**config.mk**
```make
export PLATFORM = asap7
export DESIGN_NAME = apb_master_wait
export DESIGN_NICKNAME = d
export VERILOG_FILES = /design/src/rtl/apb_master_wait.sv
export SDC_FILE = /design/constraint.sdc
export NUM_CORES = 1
export LEC_CHECK = 0
export CORE_UTILIZATION = 30
export CORNER = WC
export CTS_BUF_LIST = BUFx16f_ASAP7_75t_R
export CTS_CLUSTER_SIZE = 28
export DETAILED_ROUTE_END_ITERATION = 8
export DONT_BUFFER_PORTS = 1
export PLACE_DENSITY_LB_ADDON = 0.05
export SETUP_SLACK_MARGIN = 15.0
export SYNTH_ARGS = -nofsm -noshare
export SYNTH_HDL_FRONTEND = slang
export SYNTH_SLANG_ARGS = --single-unit
```
**constraint.sdc**
```tcl
# times in ps, capacitances in fF
create_clock -name pclk -period 379 [get_ports pclk]
set_clock_uncertainty 20 [all_clocks]
set_input_delay 75.8 -clock pclk [delete_from_list [all_inputs] [get_ports pclk]]
set_output_delay 75.8 -clock pclk [all_outputs]
set_load 2 [all_outputs]
```
**src/rtl/apb_master_wait.sv**
```systemverilog
// apb_master_wait
//   APB requester with wait-state support and a bounded wait timeout.
//   Takes one read/write command at a time from a valid/ready port, runs the
//   APB SETUP/ACCESS sequence and returns exactly one response per command.
//
// Parameters:
//   ADDR_W   APB address width
//   DATA_W   APB data width
//   TIMEOUT  max ACCESS cycles with pready low before abort (0 = no timeout)
//
// Ports:
//   pclk, presetn               clock, asynchronous active-low reset
//   cmd_valid/cmd_ready         command handshake (cmd_ready = FSM idle)
//   cmd_write/cmd_addr/cmd_wdata command fields, captured on handshake
//   rsp_valid/rsp_rdata/rsp_err one-cycle response; rdata is 0 for writes
//                               and for timeouts, err marks a timeout
//   paddr/psel/penable/pwrite/pwdata/prdata/pready  APB requester side
module apb_master_wait #(
  parameter int ADDR_W  = 4,
  parameter int DATA_W  = 8,
  parameter int TIMEOUT = 15
) (
  input  logic              pclk,
  input  logic              presetn,
  input  logic              cmd_valid,
  output logic              cmd_ready,
  input  logic              cmd_write,
  input  logic [ADDR_W-1:0] cmd_addr,
  input  logic [DATA_W-1:0] cmd_wdata,
  output logic              rsp_valid,
  output logic [DATA_W-1:0] rsp_rdata,
  output logic              rsp_err,
  output logic [ADDR_W-1:0] paddr,
  output logic              psel,
  output logic              penable,
  output logic              pwrite,
  output logic [DATA_W-1:0] pwdata,
  input  logic [DATA_W-1:0] prdata,
  input  logic              pready
);

  // Counter wide enough to hold TIMEOUT exactly; at least one bit so the
  // TIMEOUT = 0 build still has a legal (saturating) counter.
  localparam int CNT_W = (TIMEOUT < 1) ? 1 : $clog2(TIMEOUT + 1);
  localparam logic [CNT_W-1:0] CNT_MAX   = '1;
  localparam logic [CNT_W-1:0] CNT_LIMIT = CNT_W'(TIMEOUT);

  typedef enum logic [1:0] {
    IDLE   = 2'd0,
    SETUP  = 2'd1,
    ACCESS = 2'd2
  } state_t;

  state_t            state, state_next;
  logic [CNT_W-1:0]  wait_cnt, wait_cnt_next;

  logic              psel_next;
  logic              penable_next;
  logic [ADDR_W-1:0] paddr_next;
  logic              pwrite_next;
  logic [DATA_W-1:0] pwdata_next;
  logic              rsp_valid_next;
  logic [DATA_W-1:0] rsp_rdata_next;
  logic              rsp_err_next;

  assign cmd_ready = (state == IDLE);

  always_ff @(posedge pclk or negedge presetn) begin
    if (!presetn) begin
      state     <= IDLE;
      wait_cnt  <= '0;
      psel      <= 1'b0;
      penable   <= 1'b0;
      paddr     <= '0;
      pwrite    <= 1'b0;
      pwdata    <= '0;
      rsp_valid <= 1'b0;
      rsp_rdata <= '0;
      rsp_err   <= 1'b0;
    end else begin
      state     <= state_next;
      wait_cnt  <= wait_cnt_next;
      psel      <= psel_next;
      penable   <= penable_next;
      paddr     <= paddr_next;
      pwrite    <= pwrite_next;
      pwdata    <= pwdata_next;
      rsp_valid <= rsp_valid_next;
      rsp_rdata <= rsp_rdata_next;
      rsp_err   <= rsp_err_next;
    end
  end

  always_comb begin
    state_next     = state;
    wait_cnt_next  = wait_cnt;
    psel_next      = psel;
    penable_next   = penable;
    paddr_next     = paddr;
    pwrite_next    = pwrite;
    pwdata_next    = pwdata;
    rsp_valid_next = 1'b0;          // response is always a single-cycle pulse
    rsp_rdata_next = rsp_rdata;
    rsp_err_next   = rsp_err;

    case (state)
      IDLE: begin
        psel_next    = 1'b0;
        penable_next = 1'b0;
        if (cmd_valid) begin
          state_next    = SETUP;
          psel_next     = 1'b1;
          paddr_next    = cmd_addr;
          pwrite_next   = cmd_write;
          pwdata_next   = cmd_wdata;
          wait_cnt_next = '0;
        end
      end

      SETUP: begin
        state_next   = ACCESS;
        penable_next = 1'b1;
      end

      ACCESS: begin
        // pready is checked first so a completion on the timeout edge wins.
        if (pready) begin
          state_next     = IDLE;
          psel_next      = 1'b0;
          penable_next   = 1'b0;
          rsp_valid_next = 1'b1;
          rsp_err_next   = 1'b0;
          rsp_rdata_next = pwrite ? '0 : prdata;
        end else if ((TIMEOUT > 0) && (wait_cnt == CNT_LIMIT)) begin
          state_next     = IDLE;
          psel_next      = 1'b0;
          penable_next   = 1'b0;
          rsp_valid_next = 1'b1;
          rsp_err_next   = 1'b1;
          rsp_rdata_next = '0;
        end else if (wait_cnt != CNT_MAX) begin
          wait_cnt_next = wait_cnt + 1'b1;
        end
      end

      default: begin
        state_next   = IDLE;
        psel_next    = 1'b0;
        penable_next = 1'b0;
      end
    endcase
  end

endmodule

```
-- Yosys cells after proc, flatten, opt, wreduce, memory -nomap -nowiden
Cells that the tools add are included.
W data, S select, Z words.
- flip-flop bits (word level): 31
- input bits: 25
- output and inout bits: 26
- logic and storage cells: 51
- $add $sub $neg: 1
- eq/ne operators: 9
- multiplexer cells: 22
- bitwise gates (word level): 1
- reduce and logical (&&, ||, !) cells: 8
- operators by type and width (cell ; count):
    $mux W8 ; 3
    $mux W4 ; 4
    $mux W1 ; 8
    $ne A2 B2 Y1 const B ; 4
    $pmux W4 S2 ; 1
    $reduce_and A2 Y1 ; 4
    $mux W2 ; 3
    $pmux W2 S3 ; 1
    $reduce_and A5 Y1 ; 1
    $add A4 B1 Y4 const B ; 1
    $eq A4 B4 Y1 const B ; 1
    $ne A4 B4 Y1 const B ; 1
    $reduce_bool A2 Y1 ; 2
    $ne A3 B3 Y1 const B ; 1
    $pmux W1 S3 ; 1
    $eq A2 B1 Y1 const B ; 1
    $eq A2 B2 Y1 const B ; 1
    $logic_not A2 Y1 ; 1
    $pmux W1 S2 ; 1
    $not A1 Y1 ; 1

-- Longest topological paths before layout
Gate-level depths: netlist (run 1).
- depth after elaboration: 5
- depth in mapped cells: 6
- gate-level depth less buffers: 4

-- Worst setup path after synthesis (run 1)
Ideal clock, no wire load.
- path kind: flip-flop to flip-flop
- from: register wait_cnt[0]
- to: register wait_cnt[1]
- library setup time: 36.0 ps
- arrival: 327.7 ps
- data required time: 323.0 ps
- path slack: -4.7 ps
- cell stages (with the launch flop): 7
- buffers on the path: 2
- clock period less this slack: 383.7 ps
- cell sequence: DFFASRHQNx1 -> BUFx6f -> OR4x1 -> AND4x2 -> BUFx6f -> OA33x2 -> NAND2x2
- cells in the longest elaborated chain, start to end: 5
- elaborated cells on any way between the ends: 10
- those cells by class: 1 x add/sub; 4 x eq/ne; 4 x mux; 1 x reduce/logical
- ends and longest elaborated chain (item ; RTL line ; RTL):
    start: declaration ; 55 ; logic [CNT_W-1:0] wait_cnt, wait_cnt_next;
    start signal: assignment ; 82 ; wait_cnt <= wait_cnt_next;
    $add A4 B1 Y4 ; 142 ; wait_cnt_next = wait_cnt + 1'b1;
    $mux W4 ; 141 ; end else if (wait_cnt != CNT_MAX) begin
    $mux W4 ; 134 ; end else if ((TIMEOUT > 0) && (wait_cnt == CNT_LIMIT)) begin
    $mux W4 ; 127 ; if (pready) begin
    $pmux W4 S2 ; 106 ; case (state)
Several ways; a longest one is shown, not always the timed one. The select of a mux whose other input is x is not followed.
A chain may end at the register's enable or synchronous reset.

-- Worst setup path after layout (run 1)
- from: register wait_cnt[3]
- to: register wait_cnt[0]
- cells in the longest elaborated chain, start to end: 3
- elaborated cells on any way between the ends: 5
- those cells by class: 4 x eq/ne; 1 x reduce/logical
- ends and longest elaborated chain (item ; RTL line):
    $ne A4 B4 Y1 or $eq A4 B4 Y1 (tied branches) ; 141, 134
    $ne A2 B2 Y1 (no line) ; n/a
    $reduce_and A5 Y1 (no line) (*) ; n/a
Every way passes the cells marked *; elsewhere a longest branch is shown, timed or not.

==> results of run 1 <==
-- worst max-delay path, delay by kind of cell, from the launching register on --
family	cells	cell delay (ps)
flip-flops	1	96
AO/OA/AOI/OAI	1	27
buffers and inverters	1	39
AND/OR/NAND/NOR	3	137
-- cells by family (layout without fill, tap and decap cells) --
logic type	Yosys count	count (layout)	synth area share, %
AO/OA/AOI/OAI	30	30	15.22
AND/OR/NAND/NOR	30	30	14.14
buffers and inverters	44	45	12.27
other	1	31	0.2165
flip-flops	31	31	58.15
-- worst max-delay path by stage --
stage / endpoint / cells after the start
2_1_floorplan: wait_cnt[1] / 6
6_report: wait_cnt[0] / 5
3_5_place_dp: wait_cnt[0] / 4
4_1_cts: wait_cnt[0] / 4
3_3_place_gp: wait_cnt[0] / 4
5_1_grt: wait_cnt[0] / 5
-- placed cells by master (no fill, tap or decap), drive strengths merged --
| cell | n |
|---|---|
| OR3 | 1 |
| TIEHI | 31 |
| INV | 32 |
| AOI21 | 1 |
| NOR3 | 1 |
| AO22 | 1 |
| NAND2 | 3 |
| OR4 | 3 |
| OAI21 | 2 |
| OR5 | 1 |
| OR2 | 2 |
| AND3 | 3 |
| AO21 | 17 |
| OA33 | 1 |
| NOR2 | 14 |
| AND4 | 1 |
| BUF | 13 |
| AND2 | 1 |
| DFFASRHQN | 31 |
| AO32 | 8 |
-- metrics by stage --
stage / util [%] / hold WS, ps
2_1_floorplan: - / 27.55
3_3_place_gp: 34.35 / 28.85
3_5_place_dp: 34.35 / 28.56
4_1_cts: 37.06 / 7.719
5_1_grt: 37.11 / 7.925
6_report: 37.11 / 8.812
-- per-layer routing --
| metal | up-vias | track usage [%] | part of all wire (%) |
|---|---|---|---|
| M1 | 458 | - | - |
| M2 | 694 | 9.185 | 35 |
| M3 | 80 | 9.427 | 45 |
| M4 | 33 | 2.925 | 12 |
| M5 | 0 | 2.252 | 7.9 |
| M6 | 0 | 0 | 0 |
| M7 | - | 0 | 0 |
-- where the power goes --
| group | internal (uW) | leakage, uW | switching (uW) |
|---|---|---|---|
| sequential | 118 | 0.0675 | 21.3 |
| combinational | 47.6 | 0.102 | 71.9 |
| clock | 71.9 | 0.0368 | 31.4 |
| total | 238 | 0.206 | 125 |
-- repair_timing --
item	4_1_cts	5_1_grt
endpoints found under the setup margin	0	9
gates resized for setup	0	2
hold endpoints to repair	31	0
hold buffers	1	0
setup buffers	0	0
-- sequential cells by signal, indices dropped and copies added (netlist names) --
register,flops
penable,1
rsp_rdata,8
pwrite,1
state,2
rsp_err,1
paddr,4
psel,1
wait_cnt,4
rsp_valid,1
pwdata,8
-- final cells by class --
cell class	instances	area, um2
fill	341	41.54
clock buffer	5	1.604
multi-input combinational	60	5.963
clock inverter	2	0.1166
tie	31	1.356
timing repair buffer	8	0.6561
inverter	30	1.312
sequential	31	11.75
tap	60	1.750
==> impl_metrics.json, run 1 <==
{
  "crit_type": "reg2reg",
  "drtPass1Iterations": 2,
  "fp.dieW_um": 10.21,
  "finalNetCount": 192,
  "cts_buffer_depth": 2,
  "vdd_ir_drop_max_v": 0.002549,
  "core_um2": 66.05,
  "crit-reg2reg-launch": "wait_cnt[3]",
  "slowest_delay_ps": 96,
  "worstPathCellList": "OR4x1, AND4x2, BUFx2, NOR3x1, AO21x1",
  "cts_made_buffers": 5,
  "die_area_um2": 104.2,
  "n_antenna_cell": 0,
  "path_max_fanout": 5,
  "leakage_uw": 0.2059,
  "netlist_area_um2": 20.21,
  "start_util_pct": 30.60,
  "setup.worst_path.start": "wait_cnt[3]",
  "yosysTopAreaCellShare_pct": 58.15,
  "hold_path_depth": 1,
  "wl_m4_um": 44,
  "yosys_warnings": 1,
  "synth_seq_cells": 31,
  "wl_m3_um": 170,
  "syn_to_final_growth_pct": 21.28,
  "p_total_uw": 362.6,
  "dp_hpwl_um": 284,
  "dp_slack_ps": 26.73,
  "setup-violations-final": 0,
  "grt_max_degree": 32,
  "synth_top_area_cell": "DFFASRHQNx1",
  "fin_area_um2": 24.51,
  "required_ps": 380,
  "rsz0062_at_grt": "no",
  "hold_viol": 0,
  "overflow": 0,
  "tns_ps": 0,
  "slew_headroom_pct": 35.26,
  "grt_pass1_wl_um": 618,
  "synth-seq-area-share_pct": 58.15,
  "critPathArrivalTime_ps": 352,
  "cpMaxStageDelayCell": "DFFASRHQNx1",
  "drc": 0,
  "synth_flop_cell": "DFFASRHQNx1",
  "vias": 1265,
  "via_per_inst": 5.573,
  "hold_end": "pwdata[5]",
  "drv_slew": 0,
  "final_cell_count_no_fill": 227,
  "portBuffers": 0,
  "rows": 30,
  "r2r_end": "wait_cnt[0]",
  "cts_max_level": 2,
  "netlist_top_cells_area": "DFFASRHQNx1, AO21x1, INVx1",
  "grt_pass1_vias": 1299,
  "wl_m2_um": 134,
  "setup_slack_ps": 27.92,
  "dp_cells": 219,
  "syn_inst": 136,
  "avgSynthCellArea_um2": 0.1486,
  "synth.distinct_cells": 23,
  "clock_sinks": 31,
  "max_freq_mhz": 2848,
  "endpoint_kind": "flop",
  "ant_nets": 0,
  "synth.most_common_cell": "DFFASRHQNx1",
  "clkSlewWorstSetupHoldPaths_ps": 13,
  "worst_setup_path_start_kind": "flop",
  "reg2reg_slack_ps": 28,
  "drive_gt1_share_pct": 14.97,
  "tritoncts": "built",
  "grt_usage_pct": 4.824,
  "synthTopCellsByCount": "DFFASRHQNx1, INVx1, AO21x1",
  "io_pins": 51,
  "fin_crit_sh_pct": 92.63,
  "postPlaceCellArea_um2": 22.69,
  "cts-root-buf": "BUFx16f",
  "worst_pin_slew_ps": 207.2,
  "synthArstFlopShare_pct": 100.0,
  "ff2ff_path_depth": 5,
  "clk_latency_ps": 54,
  "p_per_area_nw_per_um2": 14790,
  "holdCritStartpoint": "cmd_wdata[5]",
  "dieHeight_um": 10.21,
  "first_iter_violations": 41,
  "max_cap_violations": 0,
  "fin_crit_ps": 351.1,
  "routed_wl_um": 380,
  "routedWlPerCell_um": 1.674,
  "hold_path.class": "in2reg",
  "status": "finished, final reports clean",
  "gp_congestion": 0.5142
}
Power figures use the tool's default switching activity.
==> run 2: changes to the inputs <==
PLACE_DENSITY = 0.51   (was not set)
PLACE_DENSITY_LB_ADDON = not set   (was 0.05)
==> run 2 against run 1 <==
Effect of this change: global-route usage is 0.15 points lower; cell count is 0.44% lower; wire length is 2.6% lower; core utilization is 0.15 points lower; worst setup slack worse by 6.8 ps; sequential share of layout area is 0.20 points higher; final area is 0.42% lower; total power is 0.26% higher; combinational power hardly changed; sequential cell count stayed put.
==> impl_metrics.json, run 2 (synthesis gave the netlist of run 1 again) <==
{
  "status": "finished, final reports clean",
  "first_iter_violations": 23,
  "fin_area_um2": 24.41,
  "setup-violations-final": 0,
  "wl_m4_um": 58,
  "multi_input_area_um2": 5.934,
  "clock_sinks": 31,
  "rsz0062_at_grt": "no",
  "critPathArrivalTime_ps": 360,
  "tritoncts": "built",
  "n_antenna_cell": 0,
  "n_fill_cell": 333,
  "gp_congestion": 0.5357,
  "via_per_inst": 5.319,
  "cts_max_level": 2,
  "rows": 30,
  "syn_to_final_growth_pct": 20.78,
  "fp.dieW_um": 10.21,
  "cts-root-buf": "BUFx16f",
  "crit_type": "reg2reg",
  "drive_gt1_share_pct": 13.25,
  "core_um2": 66.05,
  "drc": 0,
  "cts_made_buffers": 5,
  "finalNetCount": 190,
  "portBuffers": 0,
  "path_max_fanout": 7,
  "reg_top3": "pwdata x8, rsp_rdata x8",
  "ff_latch_area_um2": 11.75,
  "grt_pass1_vias": 1261,
  "io_pins": 51,
  "routed_wl_um": 370,
  "max_freq_mhz": 2794,
  "die_area_um2": 104.2,
  "tns_ps": 0,
  "clkSlewWorstSetupHoldPaths_ps": 14,
  "ant_nets": 0,
  "grt_max_degree": 32,
  "endpoint_kind": "flop",
  "vias": 1202,
  "crit-reg2reg-launch": "wait_cnt[3]",
  "routedWlPerCell_um": 1.637,
  "postPlaceCellArea_um2": 22.54,
  "wl_m3_um": 165,
  "fin_crit_ps": 357.9,
  "slew_headroom_pct": 34.79,
  "leakage_uw": 0.2029,
  "setup.worst_path.start": "wait_cnt[3]",
  "overflow": 0,
  "hold_path.class": "in2reg",
  "final_cell_mix": "DFFASRHQNx1, TIEHIx1, INVx1, AO21x1, NOR2x1",
  "drtPass1Iterations": 2,
  "hold_viol": 0,
  "holdCritStartpoint": "cmd_wdata[3]",
  "dieHeight_um": 10.21,
  "wl_m2_um": 126,
  "p_per_area_nw_per_um2": 14890,
  "clk_latency_ps": 54,
  "worst_setup_path_start_kind": "flop",
  "post_cts_resized": 0,
  "cts_buffer_depth": 2,
  "max_cap_violations": 0,
  "drv_slew": 0,
  "required_ps": 381,
  "vdd_ir_drop_max_v": 0.003088,
  "grt_pass1_wl_um": 599,
  "worst_pin_slew_ps": 208.7,
  "fin_crit_sh_pct": 94.42,
  "dp_hpwl_um": 279.3,
  "grt_usage_pct": 4.678,
  "start_util_pct": 30.60
}
==> run 2: per-layer routing <==
layer	share of wire (%)	vias up	GRT usage, %
M1	-	455	-
M3	45	76	8.811
M2	34	650	8.655
M7	0	-	0
M6	0	0	0
M4	16	21	4.087
M5	5.1	0	1.626
==> run 2: path summary, 6_finish.rpt <==
kind | slack [ps] | depth (start not counted) | end
max | 21 | 4 | wait_cnt[1]
min | 8 | 1 | pwdata[3]
max reg2reg | 21 | 4 | wait_cnt[1]
min reg2reg | 62 | 1 | wait_cnt[3]
max in group asynchronous | 253 | 1 | rsp_rdata[7]
min in group asynchronous | 45 | 1 | state[1]
==> run 2: repair_timing <==
item	4_1_cts	5_1_grt
endpoints found under the hold margin	31	0
hold buffers	1	0
setup buffers	0	0
==> run 2: power by group <==
part | internal (uW) | total, uW | switching [uW]
registers | 118 | 139 | 21.2
clock network | 72.8 | 106 | 32.7
logic | 46.1 | 119 | 72.3
total | 237 | 364 | 126
==> run 2: cell type report <==
cell class	count	share of cell area, %
Clock inverter	3	0.7766
Clock buffer	5	6.571
Multi-Input combinational cell	60	24.31
Timing Repair Buffer	6	2.091
Inverter	30	5.376
Tie cell	31	5.556
Tap cell	60	7.168
Sequential cell	31	48.15
==> run 2: critical path: stages (launching register included) <==
cell and delay, ps:
DFFASRHQNx1 95, OR4x1 74, AND4x2 50, OA33x2 71, NAND2x2 17
==> run 2: through the flow <==
stage | total power, uW | util, % | hold slack (ps) | cells | setup slack [ps]
after floorplan | 256.1 | - | 27.55 | 166 | -4.666
after global placement | 256.7 | 34.13 | 28.87 | 217 | 24.27
after detailed placement | 258.2 | 34.13 | 28.94 | 217 | 21.70
after CTS | 366.4 | 36.95 | 7.711 | 226 | 21.23
after global routing | 378.5 | 36.95 | 6.206 | 226 | 15.31
final | 363.5 | 36.95 | 8.126 | 226 | 21.15
==> run 3: changes to the inputs <==
CORE_UTILIZATION = 45   (was 30)
HOLD_SLACK_MARGIN = 2.0   (was not set)
PLACE_DENSITY = 0.67   (was 0.51)
==> run 3 against run 2 <==
Effect of this change: die area decreased by 27%; highest routed layer unchanged; sequential power about the same; sequential share of layout area increased by 0.52 points; fmax increased by 0.98%; clock-buffer cell count unchanged; register-to-register slack improved by 3 ps; final area decreased by 1.1%; cell count decreased by 4.9%; worst setup slack improved by 3.5 ps; via count increased by 1.8%; critical endpoint unchanged; largest power group unchanged; first-iteration DRC count decreased by 65%; critical path depth unchanged.
==> impl_metrics.json, run 3 (synthesis gave the netlist of run 1 again) <==
{
  "grt_most_used_layer": "M3",
  "cts-root-buf": "BUFx16f",
  "n_fill_cell": 207,
  "fin_crit_sh_pct": 93.51,
  "drc": 0,
  "die_area_um2": 75.71,
  "path_max_fanout": 7,
  "crit_type": "reg2reg",
  "pwr-share-comb_pct": 32.9,
  "max_freq_mhz": 2822,
  "switchingPower_uw": 125.7,
  "r2r_end": "wait_cnt[1]",
  "cts_buffer_depth": 2,
  "drtPass1Iterations": 2,
  "critPathArrivalTime_ps": 357,
  "grt_max_degree": 32,
  "p_per_area_nw_per_um2": 15060,
  "dp_cells": 205,
  "portBuffers": 0,
  "start_util_pct": 46.95,
  "worstPathCellList": "OR4x1, AND4x2, OA33x2, NAND2x2",
  "reg_top3": "pwdata x8, rsp_rdata x8",
  "fin_area_um2": 24.14,
  "n_antenna_cell": 0,
  "slew_headroom_pct": 36.97,
  "endpoint_kind": "flop",
  "leakage_uw": 0.2056,
  "p_seq_share_pct": 38.3,
  "p_int_uw": 237.8,
  "vdd_ir_drop_max_v": 0.002968,
  "first_iter_violations": 8,
  "grt_pass1_vias": 1225,
  "drv_slew": 0,
  "worst_setup_path_start_kind": "flop",
  "crit-reg2reg-launch": "wait_cnt[3]",
  "io_pins": 51,
  "clock_sinks": 31,
  "hold_viol": 0,
  "fin_crit_ps": 354.4,
  "tritoncts": "built",
  "core_um2": 43.04,
  "hold_path.class": "in2reg",
  "setup-violations-final": 0,
  "max_cap_violations": 0,
  "dieHeight_um": 8.701,
  "drive_gt1_share_pct": 13.77,
  "finalNetCount": 191,
  "dp_hpwl_um": 278.5,
  "cts_made_buffers": 5,
  "cts_max_level": 2,
  "cp_top_family": "simple AND/OR/NAND/NOR gates",
  "grt_pass1_wl_um": 576,
  "crit_buf_inv": 0,
  "final_cell_count_no_fill": 215,
  "status": "finished, final reports clean",
  "grt_usage_pct": 6.097,
  "clkSlewWorstSetupHoldPaths_ps": 13,
  "syn_to_final_growth_pct": 19.48,
  "vias": 1224,
  "swShare_pct": 34.56,
  "fp.dieW_um": 8.701,
  "worst_pin_slew_ps": 201.7,
  "overflow": 0,
  "rsz0062_at_grt": "no",
  "slowest_delay_ps": 96,
  "hold_end": "pwdata[4]",
  "routed_wl_um": 360,
  "via_per_inst": 5.693,
  "postPlaceCellArea_um2": 22.19,
  "m2_usage_pct": 11.29,
  "grt_use_m3_pct": 12.19,
  "ant_nets": 0,
  "holdCritStartpoint": "cmd_wdata[4]",
  "final_cell_mix": "DFFASRHQNx1, TIEHIx1, INVx1, AO21x1, NOR2x1",
  "gp_congestion": 0.5398,
  "use_m4_pct": 4.160,
  "tns_ps": 0,
  "cpMaxStageDelayCell": "DFFASRHQNx1",
  "ff2ff_path_depth": 4,
  "routedWlPerCell_um": 1.674,
  "power.share.clock_pct": 28.8,
  "hold_path_depth": 1,
  "rows": 24,
  "required_ps": 381,
  "clk_latency_ps": 54,
  "reg2reg_slack_ps": 25
}
==> run 3: area by class of cell <==
cell class              count  area, um2  share of cell area, %
well taps                  48      1.400                  5.797
flip-flops and latches     31      11.75                  48.67
clock inverters             3     0.1895                 0.7850
tie cells                  31      1.356                  5.616
clock buffers               5      1.604                  6.643
inverters                  30      1.312                  5.435
multi-input cells          60      5.934                  24.58
repair buffers              7     0.5978                  2.476
==> run 3: worst reg2reg max path: cells and delay by family (launching register included) <==
family	cells	stage delay, ps
compound gates	1	70
simple gates	3	138
flops	1	96
==> run 3: per-stage QoR <==
stage                     power, uW  hold slack (ps)  worst slack [ps]  util [%]
final                         363.7            8.783             24.61     56.10
after global routing          376.4            7.965             17.24     56.10
after CTS                     365.7            8.514             21.07     55.89
after detailed placement      258.4            28.32             20.78     51.56
after global placement        255.5            28.33             25.84     51.56
after floorplan               256.1            27.55            -4.666         -
==> run 3: timing repair <==
item,CTS,global route
hold endpoints to repair,31,0
hold buffers,1,0
setup endpoints to repair,0,1
setup buffers,0,1
gates resized for setup,0,0
==> run 3: worst max-delay path by stage <==
| stage | start | end | slack [ps] | cells past startpoint |
|---|---|---|---|---|
| detailed placement | wait_cnt[3] | wait_cnt[1] | 21 | 4 |
| CTS | wait_cnt[3] | wait_cnt[1] | 21 | 4 |
| global route | wait_cnt[3] | wait_cnt[1] | 17 | 4 |
| global placement | wait_cnt[3] | wait_cnt[1] | 26 | 4 |
| floorplan | wait_cnt[0] | wait_cnt[1] | -5 | 6 |
| finish | wait_cnt[3] | wait_cnt[1] | 25 | 4 |
==> run 3: layer usage <==
layer	routed length [um]	vias up
M7	0	-
M6	0	0
M5	21	0
M4	49	24
M3	179	83
M2	110	660
M1	-	457
==> run 3: power groups by stage <==
stage / registers (uW) / clock network [uW] / logic (uW)
4_1_cts: 139 / 106 / 120
2_1_floorplan: 137 / 0 / 119
3_3_place_gp: 139 / 0 / 116
3_5_place_dp: 140 / 0 / 118
5_1_grt: 142 / 108 / 127
6_report: 139 / 105 / 120
